[src/rtl/clock_div_prog_if.sv]
// Divisor write bus for clock_div_prog: one-cycle strobe, target channel and new half-period value.
interface clock_div_prog_if #(
    parameter int CH_W  = 2,
    parameter int CNT_W = 16
);
    logic             div_we;
    logic [CH_W-1:0]  div_ch;
    logic [CNT_W-1:0] div_val;

    modport master (output div_we, div_ch, div_val);
    modport slave  (input  div_we, div_ch, div_val);
endinterface

[src/rtl/clock_div_prog.sv]
// Programmable multi-channel clock divider: shared prescaler plus NUM_CH shadow-buffered channels.
// Optional define CLOCK_DIV_PROG_SYNC_EN adds sync_i, realigning all channels to phase 0.

module clock_div_prog_ch #(
    parameter int CNT_W    = 16,
    parameter int DIV_INIT = 511
) (
    input  logic             clk_sys_i,
    input  logic             rst_i,
    input  logic             en,
    input  logic             base_tick,
`ifdef CLOCK_DIV_PROG_SYNC_EN
    input  logic             sync,
`endif
    input  logic             wr,
    input  logic [CNT_W-1:0] wr_val,
    output logic             clk_q,
    output logic             tick_q
);
    logic [CNT_W-1:0] act, shd, cnt;
    logic [CNT_W-1:0] nxt_act;

    // A write landing in the reload cycle bypasses the shadow so it is not lost for a full period
    assign nxt_act = wr ? wr_val : shd;

    always_ff @(posedge clk_sys_i) begin
        if (rst_i) begin
            act    <= CNT_W'(DIV_INIT);
            shd    <= CNT_W'(DIV_INIT);
            cnt    <= '0;
            clk_q  <= 1'b0;
            tick_q <= 1'b0;
        end else begin
            tick_q <= 1'b0;
            if (wr) shd <= wr_val;
`ifdef CLOCK_DIV_PROG_SYNC_EN
            if (sync) begin
                cnt   <= '0;
                clk_q <= 1'b0;
                act   <= nxt_act;
            end else
`endif
            if (!en) begin
                cnt   <= '0;
                clk_q <= 1'b0;
                if (wr) act <= wr_val;
            end else if (base_tick) begin
                if (cnt == act) begin
                    cnt    <= '0;
                    clk_q  <= ~clk_q;
                    tick_q <= ~clk_q;
                    act    <= nxt_act;
                end else begin
                    cnt <= cnt + 1'b1;
                end
            end
        end
    end
endmodule

module clock_div_prog #(
    parameter int FREQ_SYSCLK = 25_000_000,
    parameter int TICK_HZ     = 1024,
    parameter int NUM_CH      = 4,
    parameter int CNT_W       = 16,
    parameter int DIV_INIT    = 511
) (
    input  logic              clk_sys_i,
    input  logic              rst_i,
    input  logic [NUM_CH-1:0] ch_en_i,
`ifdef CLOCK_DIV_PROG_SYNC_EN
    input  logic              sync_i,
`endif
    clock_div_prog_if.slave   div_if,
    output logic [NUM_CH-1:0] clk_o,
    output logic [NUM_CH-1:0] tick_o,
    output logic              base_tick_o
);
    localparam int PRE_DIV = FREQ_SYSCLK / TICK_HZ;
    localparam int PRE_W   = (PRE_DIV > 2) ? $clog2(PRE_DIV) : 1;
    localparam int CH_W    = (NUM_CH > 1) ? $clog2(NUM_CH) : 1;

    logic [PRE_W-1:0] pre;
    logic             base_tick_q;

    // Tick flag is registered one count early so it is high exactly while pre == PRE_DIV-1
    always_ff @(posedge clk_sys_i) begin
        if (rst_i) begin
            pre         <= '0;
            base_tick_q <= 1'b0;
        end else
`ifdef CLOCK_DIV_PROG_SYNC_EN
        if (sync_i) begin
            pre         <= '0;
            base_tick_q <= 1'b0;
        end else
`endif
        begin
            pre         <= (pre == PRE_W'(PRE_DIV - 1)) ? '0 : pre + 1'b1;
            base_tick_q <= (pre == PRE_W'(PRE_DIV - 2));
        end
    end

    assign base_tick_o = base_tick_q;

    // Out-of-range channel numbers simply match no decoder
    for (genvar i = 0; i < NUM_CH; i++) begin : g_ch
        clock_div_prog_ch #(
            .CNT_W    (CNT_W),
            .DIV_INIT (DIV_INIT)
        ) u_ch (
            .clk_sys_i (clk_sys_i),
            .rst_i     (rst_i),
            .en        (ch_en_i[i]),
            .base_tick (base_tick_q),
`ifdef CLOCK_DIV_PROG_SYNC_EN
            .sync      (sync_i),
`endif
            .wr        (div_if.div_we && (div_if.div_ch == CH_W'(i))),
            .wr_val    (div_if.div_val),
            .clk_q     (clk_o[i]),
            .tick_q    (tick_o[i])
        );
    end
endmodule
[src/flat_wrapper.sv]
// flat-port wrapper written by rule: the top's interface ports become plain ports
module clock_div_prog_flat 
#(
    parameter int FREQ_SYSCLK = 25_000_000,
    parameter int TICK_HZ     = 1024,
    parameter int NUM_CH      = 4,
    parameter int CNT_W       = 16,
    parameter int DIV_INIT    = 511
)
  (clk_sys_i, rst_i, ch_en_i, clk_o, tick_o, base_tick_o, div_if_div_we, div_if_div_ch, div_if_div_val);
  clock_div_prog_if #(.CNT_W(CNT_W)) div_if_i ();
  input  logic clk_sys_i;
  input  logic rst_i;
  input  logic [NUM_CH-1:0] ch_en_i;
  output logic [NUM_CH-1:0] clk_o;
  output logic [NUM_CH-1:0] tick_o;
  output logic base_tick_o;
  input wire logic [$bits(div_if_i.div_we)-1:0] div_if_div_we;
  input wire logic [$bits(div_if_i.div_ch)-1:0] div_if_div_ch;
  input wire logic [$bits(div_if_i.div_val)-1:0] div_if_div_val;
  assign div_if_i.div_we = div_if_div_we;
  assign div_if_i.div_ch = div_if_div_ch;
  assign div_if_i.div_val = div_if_div_val;
  clock_div_prog #(.FREQ_SYSCLK(FREQ_SYSCLK), .TICK_HZ(TICK_HZ), .NUM_CH(NUM_CH), .CNT_W(CNT_W), .DIV_INIT(DIV_INIT)) u_core (.clk_sys_i(clk_sys_i), .rst_i(rst_i), .ch_en_i(ch_en_i), .div_if(div_if_i), .clk_o(clk_o), .tick_o(tick_o), .base_tick_o(base_tick_o));
endmodule
[config.mk]
export PLATFORM = ihp-sg13g2
export DESIGN_NAME = clock_div_prog_flat
export DESIGN_NICKNAME = d
export VERILOG_FILES = /design/src/rtl/clock_div_prog_if.sv /design/src/rtl/clock_div_prog.sv /design/src/flat_wrapper.sv
export SDC_FILE = /design/constraint.sdc
export NUM_CORES = 1
export LEC_CHECK = 0
export BUFFER_PORTS_ARGS = -buffer_cell sg13g2_buf_4
export CAP_MARGIN = 20
export CORE_MARGIN = 18
export CORE_UTILIZATION = 55
export CTS_BUF_LIST = sg13g2_buf_16
export DETAILED_ROUTE_END_ITERATION = 6
export MAX_ROUTING_LAYER = Metal4
export PLACE_DENSITY = 0.76
export REMOVE_ABC_BUFFERS = 1
export SLEW_MARGIN = 30
export SYNTH_ARGS = -nofsm -noshare
export SYNTH_HDL_FRONTEND = slang
export SYNTH_SLANG_ARGS = --single-unit
[constraint.sdc]
create_clock -name clk_sys_i -period 2.55 [get_ports clk_sys_i]
set_input_delay 0.3825 -clock clk_sys_i [delete_from_list [all_inputs] [get_ports clk_sys_i]]
set_output_delay 0.3825 -clock clk_sys_i [all_outputs]
set_load 0.05 [all_outputs]
==> flow_summary.json, run 1 <==
{
  "seq_power_share_pct": 58.7,
  "clk_pin_slew_worst_paths_ps": 20,
  "critical-path-top-cell-by-count": "sg13g2_buf_1",
  "ys_top_cells_by_count": "sg13g2_dfrbpq_1 (216), sg13g2_mux2_1 (130), sg13g2_nand2_1 (129)",
  "detailedPlacementHpwl_um": 23800,
  "antenna_cells_inserted": 0,
  "grt_start_max_net_pins": 9,
  "p_int_uw": 6540,
  "max_slew_margin_pct": 84.0,
  "synth.largest_area_cell": "sg13g2_dfrbpq_1",
  "wl_per_cell_um": 22.5,
  "gp_congestion": 0.554,
  "cts-buffers-inserted": 32,
  "hold-path-endpoint": "u_core.g_ch[0].u_ch.tick_q",
  "timing_max_transition_violations_final": 0,
  "core-area_um2": 38900,
  "tritoncts": "done",
  "drt_drc_violations_left": 0,
  "ys.flop_type": "sg13g2_dfrbpq_1",
  "timing.final.hold_violations": 0,
  "nNetsFinal": 1447,
  "finalPower_uw": 7710,
  "fmax_ghz": 0.556,
  "run_status": "completed",
  "post-cts-setup-buffer-count": 0,
  "dieHeight_um": 234,
  "globalRouteTotalUtil_pct": 10.7,
  "worstReg2RegEnd": "u_core.g_ch[2].u_ch.cnt[10]",
  "synthDistinctLibCells": 34,
  "syn-mean-instance-area_um2": 18.1,
  "crit_required_ps": 2670,
  "final_layout_size_suffix_gt1_share_pct": 6.83,
  "power.share.combinational_pct": 4.4,
  "num_rows": 52,
  "power_leakage_uw": 1.05,
  "timing.critical_path.slowest_cell_delay_ps": 360,
  "path_cells": "xor2_1, nor4_1, nand4_1, o21ai_1, buf_1, buf_1, nor2_1",
  "pwr_density_cell_nw_per_um2": 319,
  "most_used_standard_cell_by_instance_count_after_synthesis": "sg13g2_dfrbpq_1",
  "worst_clock_skew_ps": 3.29,
  "slowest_stage": "sg13g2_o21ai_1",
  "syn-instance-count": 1192,
  "vias_per_cell": 5.44,
  "num_tapcells": 0,
  "yosysWarnings": 1,
  "clock-sinks": 216,
  "critical_path.reg2reg.startpoint": "u_core.g_ch[2].u_ch.cnt[10]",
  "power.switching_fraction_pct": 15.2,
  "start_util_pct": 55.5,
  "clk-insertion-delay-late_ps": 250,
  "timing.critical_path.buf_inv": 2,
  "type_of_element_launching_the_critical_path": "flop",
  "min_period_ps": 1800,
  "max-clock-path-buffers": 3,
  "htree_levels": 2,
  "timing.max_cap.violations": 0,
  "cp_data_arrival_time_ps": 1920,
  "cts_resized": 0,
  "power.net_switching_uw": 1170,
  "critical_path_peak_fanout": 8,
  "i_o_buffers": 33,
  "reg2reg_depth": 7,
  "timing_worst_setup_path_type": "flop to flop",
  "kind_of_cell_adding_the_most_delay_to_the_critical_path": "simple AND/OR/NAND/NOR gates",
  "synthTopCellsByArea": "sg13g2_dfrbpq_1 (49%), sg13g2_mux2_1 (11%), sg13g2_xor2_1 (5.4%)",
  "fillers": 1943,
  "grt_antenna_before_repair": 0,
  "boundaryPins": 34,
  "globalRoute.totalOverflow": 0,
  "yosys_top_cell_area_share_pct": 49.0,
  "whs_path_depth": 1,
  "worst_setup_path_startpoint": "u_core.g_ch[2].u_ch.cnt[10]",
  "cts-hold-fix-buffers": 0,
  "drv_fanout": 0,
  "worst_pin_slew_ps": 402,
  "die_area_um2": 54800,
  "clock_power_share_pct": 36.9,
  "routed-via-count": 7730,
  "netlist_area_um2": 21600,
  "first_pass_iters": 4,
  "synth_seq_cells": 216,
  "finalSetupViolCount": 0,
  "hp-class": "flop to flop",
  "syn2layout_area_growth_pct": 12.2,
  "post_route_setup_tns_ps": 0,
  "antenna_viol_nets_final": 0,
  "timing.reg2reg.setup_slack_ps": 750,
  "drtIter0Drc": 404,
  "root_buffer": "sg13g2_buf_16",
  "post-route-period-util_pct": 70.5,
  "grt_setup_unrepaired": "no",
  "die_x_um": 234,
  "vdd_drop_max_uv": 7160,
  "wl_um": 31900,
  "first_pass_grt_wire_length_um": 51700,
  "first_global_vias": 8116,
  "worstSetupEndpointType": "flop",
  "startpoint_of_the_worst_hold_path": "u_core.g_ch[0].u_ch.clk_q",
  "synth_seq_area_share_pct": 49.0
}
-- metrics by stage --
step	cell area (µm²)	hold WS (ps)	cells	setup slack, ps	util [%]
floorplan	21700	271	1286	586	-
finish	24200	271	1421	751	62.3
global placement	22700	274	1388	765	58.4
detailed placement	22700	269	1388	745	58.4
global route	24200	283	1421	589	62.3
CTS	24200	277	1421	754	62.3
-- kinds of logic (layout without fill, tap and decap cells) --
family | count (synthesis) | after routing | share of synthesized area, %
other | 1 | 216 | 0.0336
multiplexers | 143 | 143 | 12.1
AND/OR/NAND/NOR | 481 | 481 | 19.3
AO/OA/AOI/OAI | 68 | 68 | 2.92
XOR/XNOR | 141 | 141 | 9.49
flip-flops | 216 | 216 | 49.0
buffers and inverters | 142 | 156 | 7.09
-- sequential cells by signal (all words and copies together) (netlist names) --
signal / cells
u_core.base_tick_o: 1
u_core.g_ch.u_ch.act: 64
u_core.g_ch.u_ch.clk_q: 4
u_core.g_ch.u_ch.cnt: 64
u_core.g_ch.u_ch.shd: 64
u_core.g_ch.u_ch.tick_q: 4
u_core.pre: 15
-- how the worst max path moves through the flow --
stage	endpoint	slack (ps)	cells past startpoint
2_1_floorplan	u_core.g_ch[3].u_ch.act[0]	590	4
3_3_place_gp	u_core.g_ch[0].u_ch.act[1]	760	7
3_5_place_dp	u_core.g_ch[0].u_ch.act[3]	750	7
4_1_cts	u_core.g_ch[3].u_ch.act[8]	750	6
5_1_grt	u_core.g_ch[2].u_ch.cnt[12]	590	7
6_report	u_core.g_ch[2].u_ch.cnt[10]	750	7
-- worst register-to-register path, stage by stage (launching register included) --
cell and delay, ps:
sg13g2_dfrbpq_1 220, sg13g2_xor2_1 120, sg13g2_nor4_1 200, sg13g2_nand4_1 340, sg13g2_o21ai_1 360, sg13g2_buf_1 190
sg13g2_buf_1 180, sg13g2_nor2_1 70
-- layout by cell type (no fill, tap or decap), drive strengths merged, types with 3 or more instances in the layout --
cell    count
or2       112
nor2b      40
nand4      22
or3         4
nand2     129
tiehi     216
mux2      143
a21oi      54
and2        9
a21o        3
o21ai      10
nor2       94
buf       135
and4        3
xor2       80
inv        21
nor4       17
dfrbpq    216
xnor2      61
nand2b      7
nor3       10
nand3      29
-- power groups by stage --
stage	clock network, µW	registers [µW]	logic (µW)
2_1_floorplan	0	4550	214
3_5_place_dp	0	4560	336
3_3_place_gp	0	4560	332
4_1_cts	2880	4530	338
5_1_grt	3000	4530	380
6_report	2840	4530	341
-- metal layers --
metal   track usage, %  up-vias  routed length [µm]
Metal4           0.111        0                 730
Metal3            11.9      103               13300
Metal1               -     4267                   -
Metal5               -        -                   0
Metal2            19.9     3360               17900
-- layout make-up --
class | count | area, µm² | area share (%)
multi-input combinational | 833 | 9460 | 39.1
inverter | 21 | 114 | 0.472
timing repair buffer | 102 | 991 | 4.09
tie | 216 | 1570 | 6.48
clock buffer | 33 | 1500 | 6.18
sequential | 216 | 10600 | 43.7
Power figures use the tool's default switching activity.
==> run 2, diff against run 1 <==
==> constraint.sdc (replaced) <==
create_clock -name clk_sys_i -period 1.8 [get_ports clk_sys_i]
set_input_delay 0.27 -clock clk_sys_i [delete_from_list [all_inputs] [get_ports clk_sys_i]]
set_output_delay 0.27 -clock clk_sys_i [all_outputs]
set_load 0.05 [all_outputs]
==> run 2 against run 1 <==
Sequential share of layout area shrank 0.36 points. Setup slack got worse by 550 ps. Clock skew grew 1.3 ps. Sequential cell count did not move. Final cell count is 1.3% higher. Register-to-register slack worse by 550 ps. Wire length rose by 2.6%. Critical path depth unchanged. Largest power group unchanged.
==> flow_summary.json, run 2 (synthesized netlist as in run 1, its figures left out) <==
{
  "worst_setup_path_startpoint": "u_core.base_tick_o",
  "final_layout_size_suffix_gt1_share_pct": 7.43,
  "finalHoldWorstSlack_ps": 202,
  "htree_levels": 2,
  "dieHeight_um": 234,
  "drv_fanout": 0,
  "first_pass_grt_wire_length_um": 52300,
  "clk-insertion-delay-late_ps": 250,
  "min_period_ps": 1600,
  "cp_data_arrival_time_ps": 1730,
  "max-clock-path-buffers": 3,
  "root_buffer": "sg13g2_buf_16",
  "cts_resized": 0,
  "fmax_ghz": 0.625,
  "path_cells": "buf_8, buf_4, and2_1, nand4_1, o21ai_1, buf_1, mux2_1",
  "antenna_cells_inserted": 0,
  "i_o_buffers": 33,
  "timing_max_transition_violations_final": 0,
  "detailroute.wirelength.metal3_um": 13500,
  "reg2reg_depth": 7,
  "reg.largest.list": "u_core.g_ch.u_ch.act x64, u_core.g_ch.u_ch.cnt x64, u_core.g_ch.u_ch.shd x64",
  "grt_setup_unrepaired": "no",
  "finalSetupViolCount": 0,
  "slowest_stage": "sg13g2_dfrbpq_1",
  "first_pass_iters": 4,
  "critical_path.reg2reg.startpoint": "u_core.base_tick_o",
  "drt_drc_violations_left": 0,
  "start_util_pct": 55.5,
  "antenna_viol_nets_final": 0,
  "timing_worst_setup_path_type": "flop to flop",
  "grt_start_max_net_pins": 9,
  "nNetsFinal": 1466,
  "vdd_drop_max_uv": 8780,
  "first_global_vias": 8174,
  "wl_metal4_um": 872,
  "timing.critical_path.slowest_cell_delay_ps": 350,
  "wl_um": 32800,
  "worst_pin_slew_ps": 384,
  "post_route_setup_tns_ps": 0,
  "timing.final.hold_violations": 0,
  "timing.max_cap.violations": 0,
  "critical_path_peak_fanout": 8,
  "routed-via-count": 7859,
  "clk_pin_slew_worst_paths_ps": 20,
  "syn2layout_area_growth_pct": 13.1,
  "vias_per_cell": 5.46,
  "type_of_element_launching_the_critical_path": "flop",
  "place_area_um2": 22900,
  "final_cell_area_um2": 24400,
  "clock-sinks": 216,
  "crit_required_ps": 1930,
  "grt_antenna_before_repair": 0,
  "num_tapcells": 0,
  "detail_route.wirelength.metal2_um": 18400,
  "layout.cells.most_common_list": "sg13g2_dfrbpq_1 (216), sg13g2_tiehi (216), sg13g2_mux2_1 (130)",
  "boundaryPins": 34,
  "finalWorstSetupSlack_ps": 201,
  "worstSetupEndpointType": "flop",
  "finalPower_uw": 10900,
  "timing.reg2reg.setup_slack_ps": 200,
  "globalRoute.totalOverflow": 0,
  "cts-buffers-inserted": 32,
  "post-place-ws_ps": 115,
  "pwr_density_cell_nw_per_um2": 448,
  "drtIter0Drc": 428,
  "detailedPlacementHpwl_um": 24300,
  "max_slew_margin_pct": 84.7,
  "core-area_um2": 38900,
  "post-cts-setup-buffer-count": 0,
  "globalRouteTotalUtil_pct": 11.0,
  "die_area_um2": 54800,
  "worstReg2RegEnd": "u_core.g_ch[2].u_ch.act[8]",
  "num_rows": 52,
  "die_x_um": 234,
  "tritoncts": "done",
  "setup.worst_path.end": "u_core.g_ch[2].u_ch.act[8]",
  "run_status": "completed",
  "worst_clock_skew_ps": 4.54,
  "post-route-period-util_pct": 88.8,
  "hp-class": "input pin to flop",
  "power_leakage_uw": 1.03,
  "cts-hold-fix-buffers": 0,
  "gp_congestion": 0.553,
  "wl_per_cell_um": 22.8
}
==> run 2: cell type report <==
cell class,instances,area [µm²]
multi-input cells,833,9460
fillers,1965,14500
inverters,21,114
flip-flops and latches,216,10600
clock buffers,33,1500
tie cells,216,1570
repair buffers,121,1190
==> run 2: worst max-delay path: cells and delay by family, from the launching register on <==
kind | cells | cell delay [ps]
flip-flops | 1 | 350
buffers and inverters | 3 | 520
multiplexers | 1 | 220
AND/OR/NAND/NOR | 2 | 230
AO/OA/AOI/OAI | 1 | 150
==> run 2: worst min-delay path by stage <==
stage,from,to,cells after the start
final,ch_en_i[1],u_core.g_ch[1].u_ch.clk_q,3
after global routing,ch_en_i[3],u_core.g_ch[3].u_ch.clk_q,3
after CTS,ch_en_i[1],u_core.g_ch[1].u_ch.clk_q,3
after detailed placement,u_core.g_ch[0].u_ch.clk_q,u_core.g_ch[0].u_ch.tick_q,1
after global placement,u_core.g_ch[0].u_ch.clk_q,u_core.g_ch[0].u_ch.tick_q,1
after floorplan,u_core.g_ch[0].u_ch.shd[10],u_core.g_ch[0].u_ch.shd[10],2
==> run 2: where the power goes <==
group | total [µW] | internal, µW | switching [µW]
Combinational | 495 | 221 | 274
Clock | 4040 | 2670 | 1380
Sequential | 6410 | 6380 | 29.0
Total | 10900 | 9270 | 1680
==> run 2: through the flow <==
stage | instances | util, %
4_1_cts | 1438 | 62.7
2_1_floorplan | 1286 | -
6_report | 1440 | 62.8
5_1_grt | 1440 | 62.8
3_3_place_gp | 1405 | 58.9
3_5_place_dp | 1405 | 58.9
==> run 2: per-layer routing <==
layer   up-vias  track usage [%]  part of all wire [%]
Metal3       98             12.0                    41
Metal4        0            0.207                   2.7
Metal1     4310                -                     -
Metal2     3451             20.5                    56
Metal5        -                -                     0
==> run 3, diff against run 2 <==
--- a/config.mk
+++ b/config.mk
@@ -5,6 +5,7 @@
 export SDC_FILE = /design/constraint.sdc
 export NUM_CORES = 1
 export LEC_CHECK = 0
+export ABC_CLOCK_PERIOD_IN_PS = 1800
 export BUFFER_PORTS_ARGS = -buffer_cell sg13g2_buf_4
 export CAP_MARGIN = 20
 export CORE_MARGIN = 18
@@ -13,7 +14,6 @@
 export DETAILED_ROUTE_END_ITERATION = 6
 export MAX_ROUTING_LAYER = Metal4
 export PLACE_DENSITY = 0.76
-export REMOVE_ABC_BUFFERS = 1
 export SLEW_MARGIN = 30
 export SYNTH_ARGS = -nofsm -noshare
 export SYNTH_HDL_FRONTEND = slang
==> run 3 against run 2 <==
Register-to-register slack improved by 30 ps. Core utilization barely moved. Hold slack gained 4.5 ps. Die area did not move. Setup slack better by 28 ps. Total power down 0.22%. Maximum frequency rose by 1.8%. Final cell count shrank 0.28%. Critical endpoint is now u_core.g_ch[1].u_ch.act[2].
==> flow_summary.json, run 3 (synthesized netlist as in run 1, its figures left out) <==
{
  "run_status": "completed",
  "final_layout_size_suffix_gt1_share_pct": 7.24,
  "nNetsFinal": 1462,
  "fillers": 1905,
  "layout.cells.most_common_list": "sg13g2_dfrbpq_1 (216), sg13g2_tiehi (216), sg13g2_mux2_1 (130)",
  "post_route_setup_tns_ps": 0,
  "cp_data_arrival_time_ps": 1700,
  "num_rows": 52,
  "globalRoute.totalOverflow": 0,
  "multiInputGateArea_um2": 9460,
  "timing.critical_path.slowest_cell_delay_ps": 260,
  "syn2layout_area_growth_pct": 13.1,
  "gp_congestion": 0.603,
  "vdd_drop_max_uv": 6600,
  "timing_worst_setup_path_type": "flop to flop",
  "place_inst": 1403,
  "finalPower_uw": 10900,
  "clk_pin_slew_worst_paths_ps": 20,
  "root_buffer": "sg13g2_buf_16",
  "first_pass_grt_wire_length_um": 51600,
  "antenna_cells_inserted": 0,
  "finalHoldWorstSlack_ps": 207,
  "clk-insertion-delay-late_ps": 250,
  "drt_drc_violations_left": 0,
  "drtIter0Drc": 364,
  "globalRouteTotalUtil_pct": 10.8,
  "post-cts-setup-buffer-count": 0,
  "worst_pin_slew_ps": 360,
  "detailedPlacementHpwl_um": 24300,
  "dieHeight_um": 234,
  "power_leakage_uw": 1.05,
  "wl_um": 32000,
  "critical_path.reg2reg.startpoint": "u_core.g_ch[1].u_ch.cnt[10]",
  "hold-path-endpoint": "u_core.g_ch[3].u_ch.clk_q",
  "htree_levels": 2,
  "worstSetupEndpointType": "flop",
  "hp-class": "input pin to flop",
  "worst_clock_skew_ps": 4.45,
  "pwr_density_cell_nw_per_um2": 448,
  "min_period_ps": 1570,
  "cts-hold-fix-buffers": 0,
  "reg2reg_depth": 6,
  "wl_per_cell_um": 22.3,
  "boundaryPins": 34,
  "drv_fanout": 0,
  "timing.max_cap.violations": 0,
  "finalSetupViolCount": 0,
  "cts_resized": 0,
  "slowest_stage": "sg13g2_buf_1",
  "routed-via-count": 7739,
  "cts-buffers-inserted": 32,
  "die_area_um2": 54800,
  "fmax_ghz": 0.637,
  "vias_per_cell": 5.39,
  "tritoncts": "done",
  "antenna_viol_nets_final": 0,
  "timing_max_transition_violations_final": 0,
  "post-route-period-util_pct": 87.3,
  "timing.reg2reg.setup_slack_ps": 230,
  "startpoint_of_the_worst_hold_path": "ch_en_i[3]",
  "final-instance-count-excl-fill": 1436,
  "crit_required_ps": 1930,
  "timing.final.hold_violations": 0,
  "core-area_um2": 38900,
  "grt_antenna_before_repair": 0,
  "num_tapcells": 0,
  "worstReg2RegEnd": "u_core.g_ch[1].u_ch.act[2]",
  "max-clock-path-buffers": 3,
  "start_util_pct": 55.5,
  "first_pass_iters": 4,
  "first_global_vias": 8215,
  "whs_path_depth": 3,
  "clock-sinks": 216,
  "die_x_um": 234,
  "finalWorstSetupSlack_ps": 229,
  "grt_start_max_net_pins": 9,
  "type_of_element_launching_the_critical_path": "flop",
  "regArea_um2": 10600,
  "i_o_buffers": 33,
  "max_slew_margin_pct": 85.6,
  "path_cells": "xor2_1, nor4_1, nand4_1, o21ai_1, buf_1, mux2_1",
  "reg.largest.list": "u_core.g_ch.u_ch.act x64, u_core.g_ch.u_ch.cnt x64, u_core.g_ch.u_ch.shd x64",
  "post-place-ws_ps": 254,
  "grt_setup_unrepaired": "no",
  "critical_path_peak_fanout": 8
}
==> run 3: cell count changes in the layout (fill, tap and decap cells not counted), sizes merged <==
cell	before	now
buf	154	150
==> run 3: how the worst max path moves through the flow <==
stage | from | endpoint | slack (ps) | cells past startpoint
after floorplan | u_core.base_tick_o | u_core.g_ch[2].u_ch.cnt[11] | 420 | 8
after global placement | div_if_div_ch[1] | u_core.g_ch[1].u_ch.act[5] | 240 | 7
after detailed placement | div_if_div_ch[1] | u_core.g_ch[1].u_ch.act[5] | 250 | 7
after CTS | u_core.base_tick_o | u_core.g_ch[3].u_ch.cnt[13] | 260 | 7
after global routing | u_core.g_ch[1].u_ch.cnt[10] | u_core.g_ch[1].u_ch.act[2] | 90 | 6
final | u_core.g_ch[1].u_ch.cnt[10] | u_core.g_ch[1].u_ch.act[2] | 230 | 6
==> run 3: area by class of cell <==
type	instances	share of cell area (%)
Inverter	21	0.469
Clock buffer	33	6.14
Multi-Input combinational cell	833	38.8
Tie cell	216	6.43
Timing Repair Buffer	117	4.82
Sequential cell	216	43.4
==> run 3: critical path, delay by kind of cell, from the launching register on <==
kind	cells	cell delay, ps
multiplexers	1	210
flip-flops	1	220
buffers and inverters	1	260
AND/OR/NAND/NOR	2	420
AO/OA/AOI/OAI	1	210
XOR/XNOR	1	140
==> run 3: where the power goes <==
part | switching (µW) | internal, µW | total (µW)
combinational | 272 | 222 | 494
sequential | 28.8 | 6380 | 6410
clock | 1350 | 2660 | 4020
==> run 3: routing by layer <==
layer	wire, µm	global-route usage (%)
Metal4	574	0.0398
Metal2	18200	20.1
Metal5	0	-
Metal3	13300	11.9
==> run 3: stage by stage <==
stage | area, µm² | util [%]
3_5_place_dp | 22900 | 58.9
2_1_floorplan | 23100 | -
5_1_grt | 24400 | 62.8
4_1_cts | 24400 | 62.8
6_report | 24400 | 62.8
3_3_place_gp | 22900 | 58.9
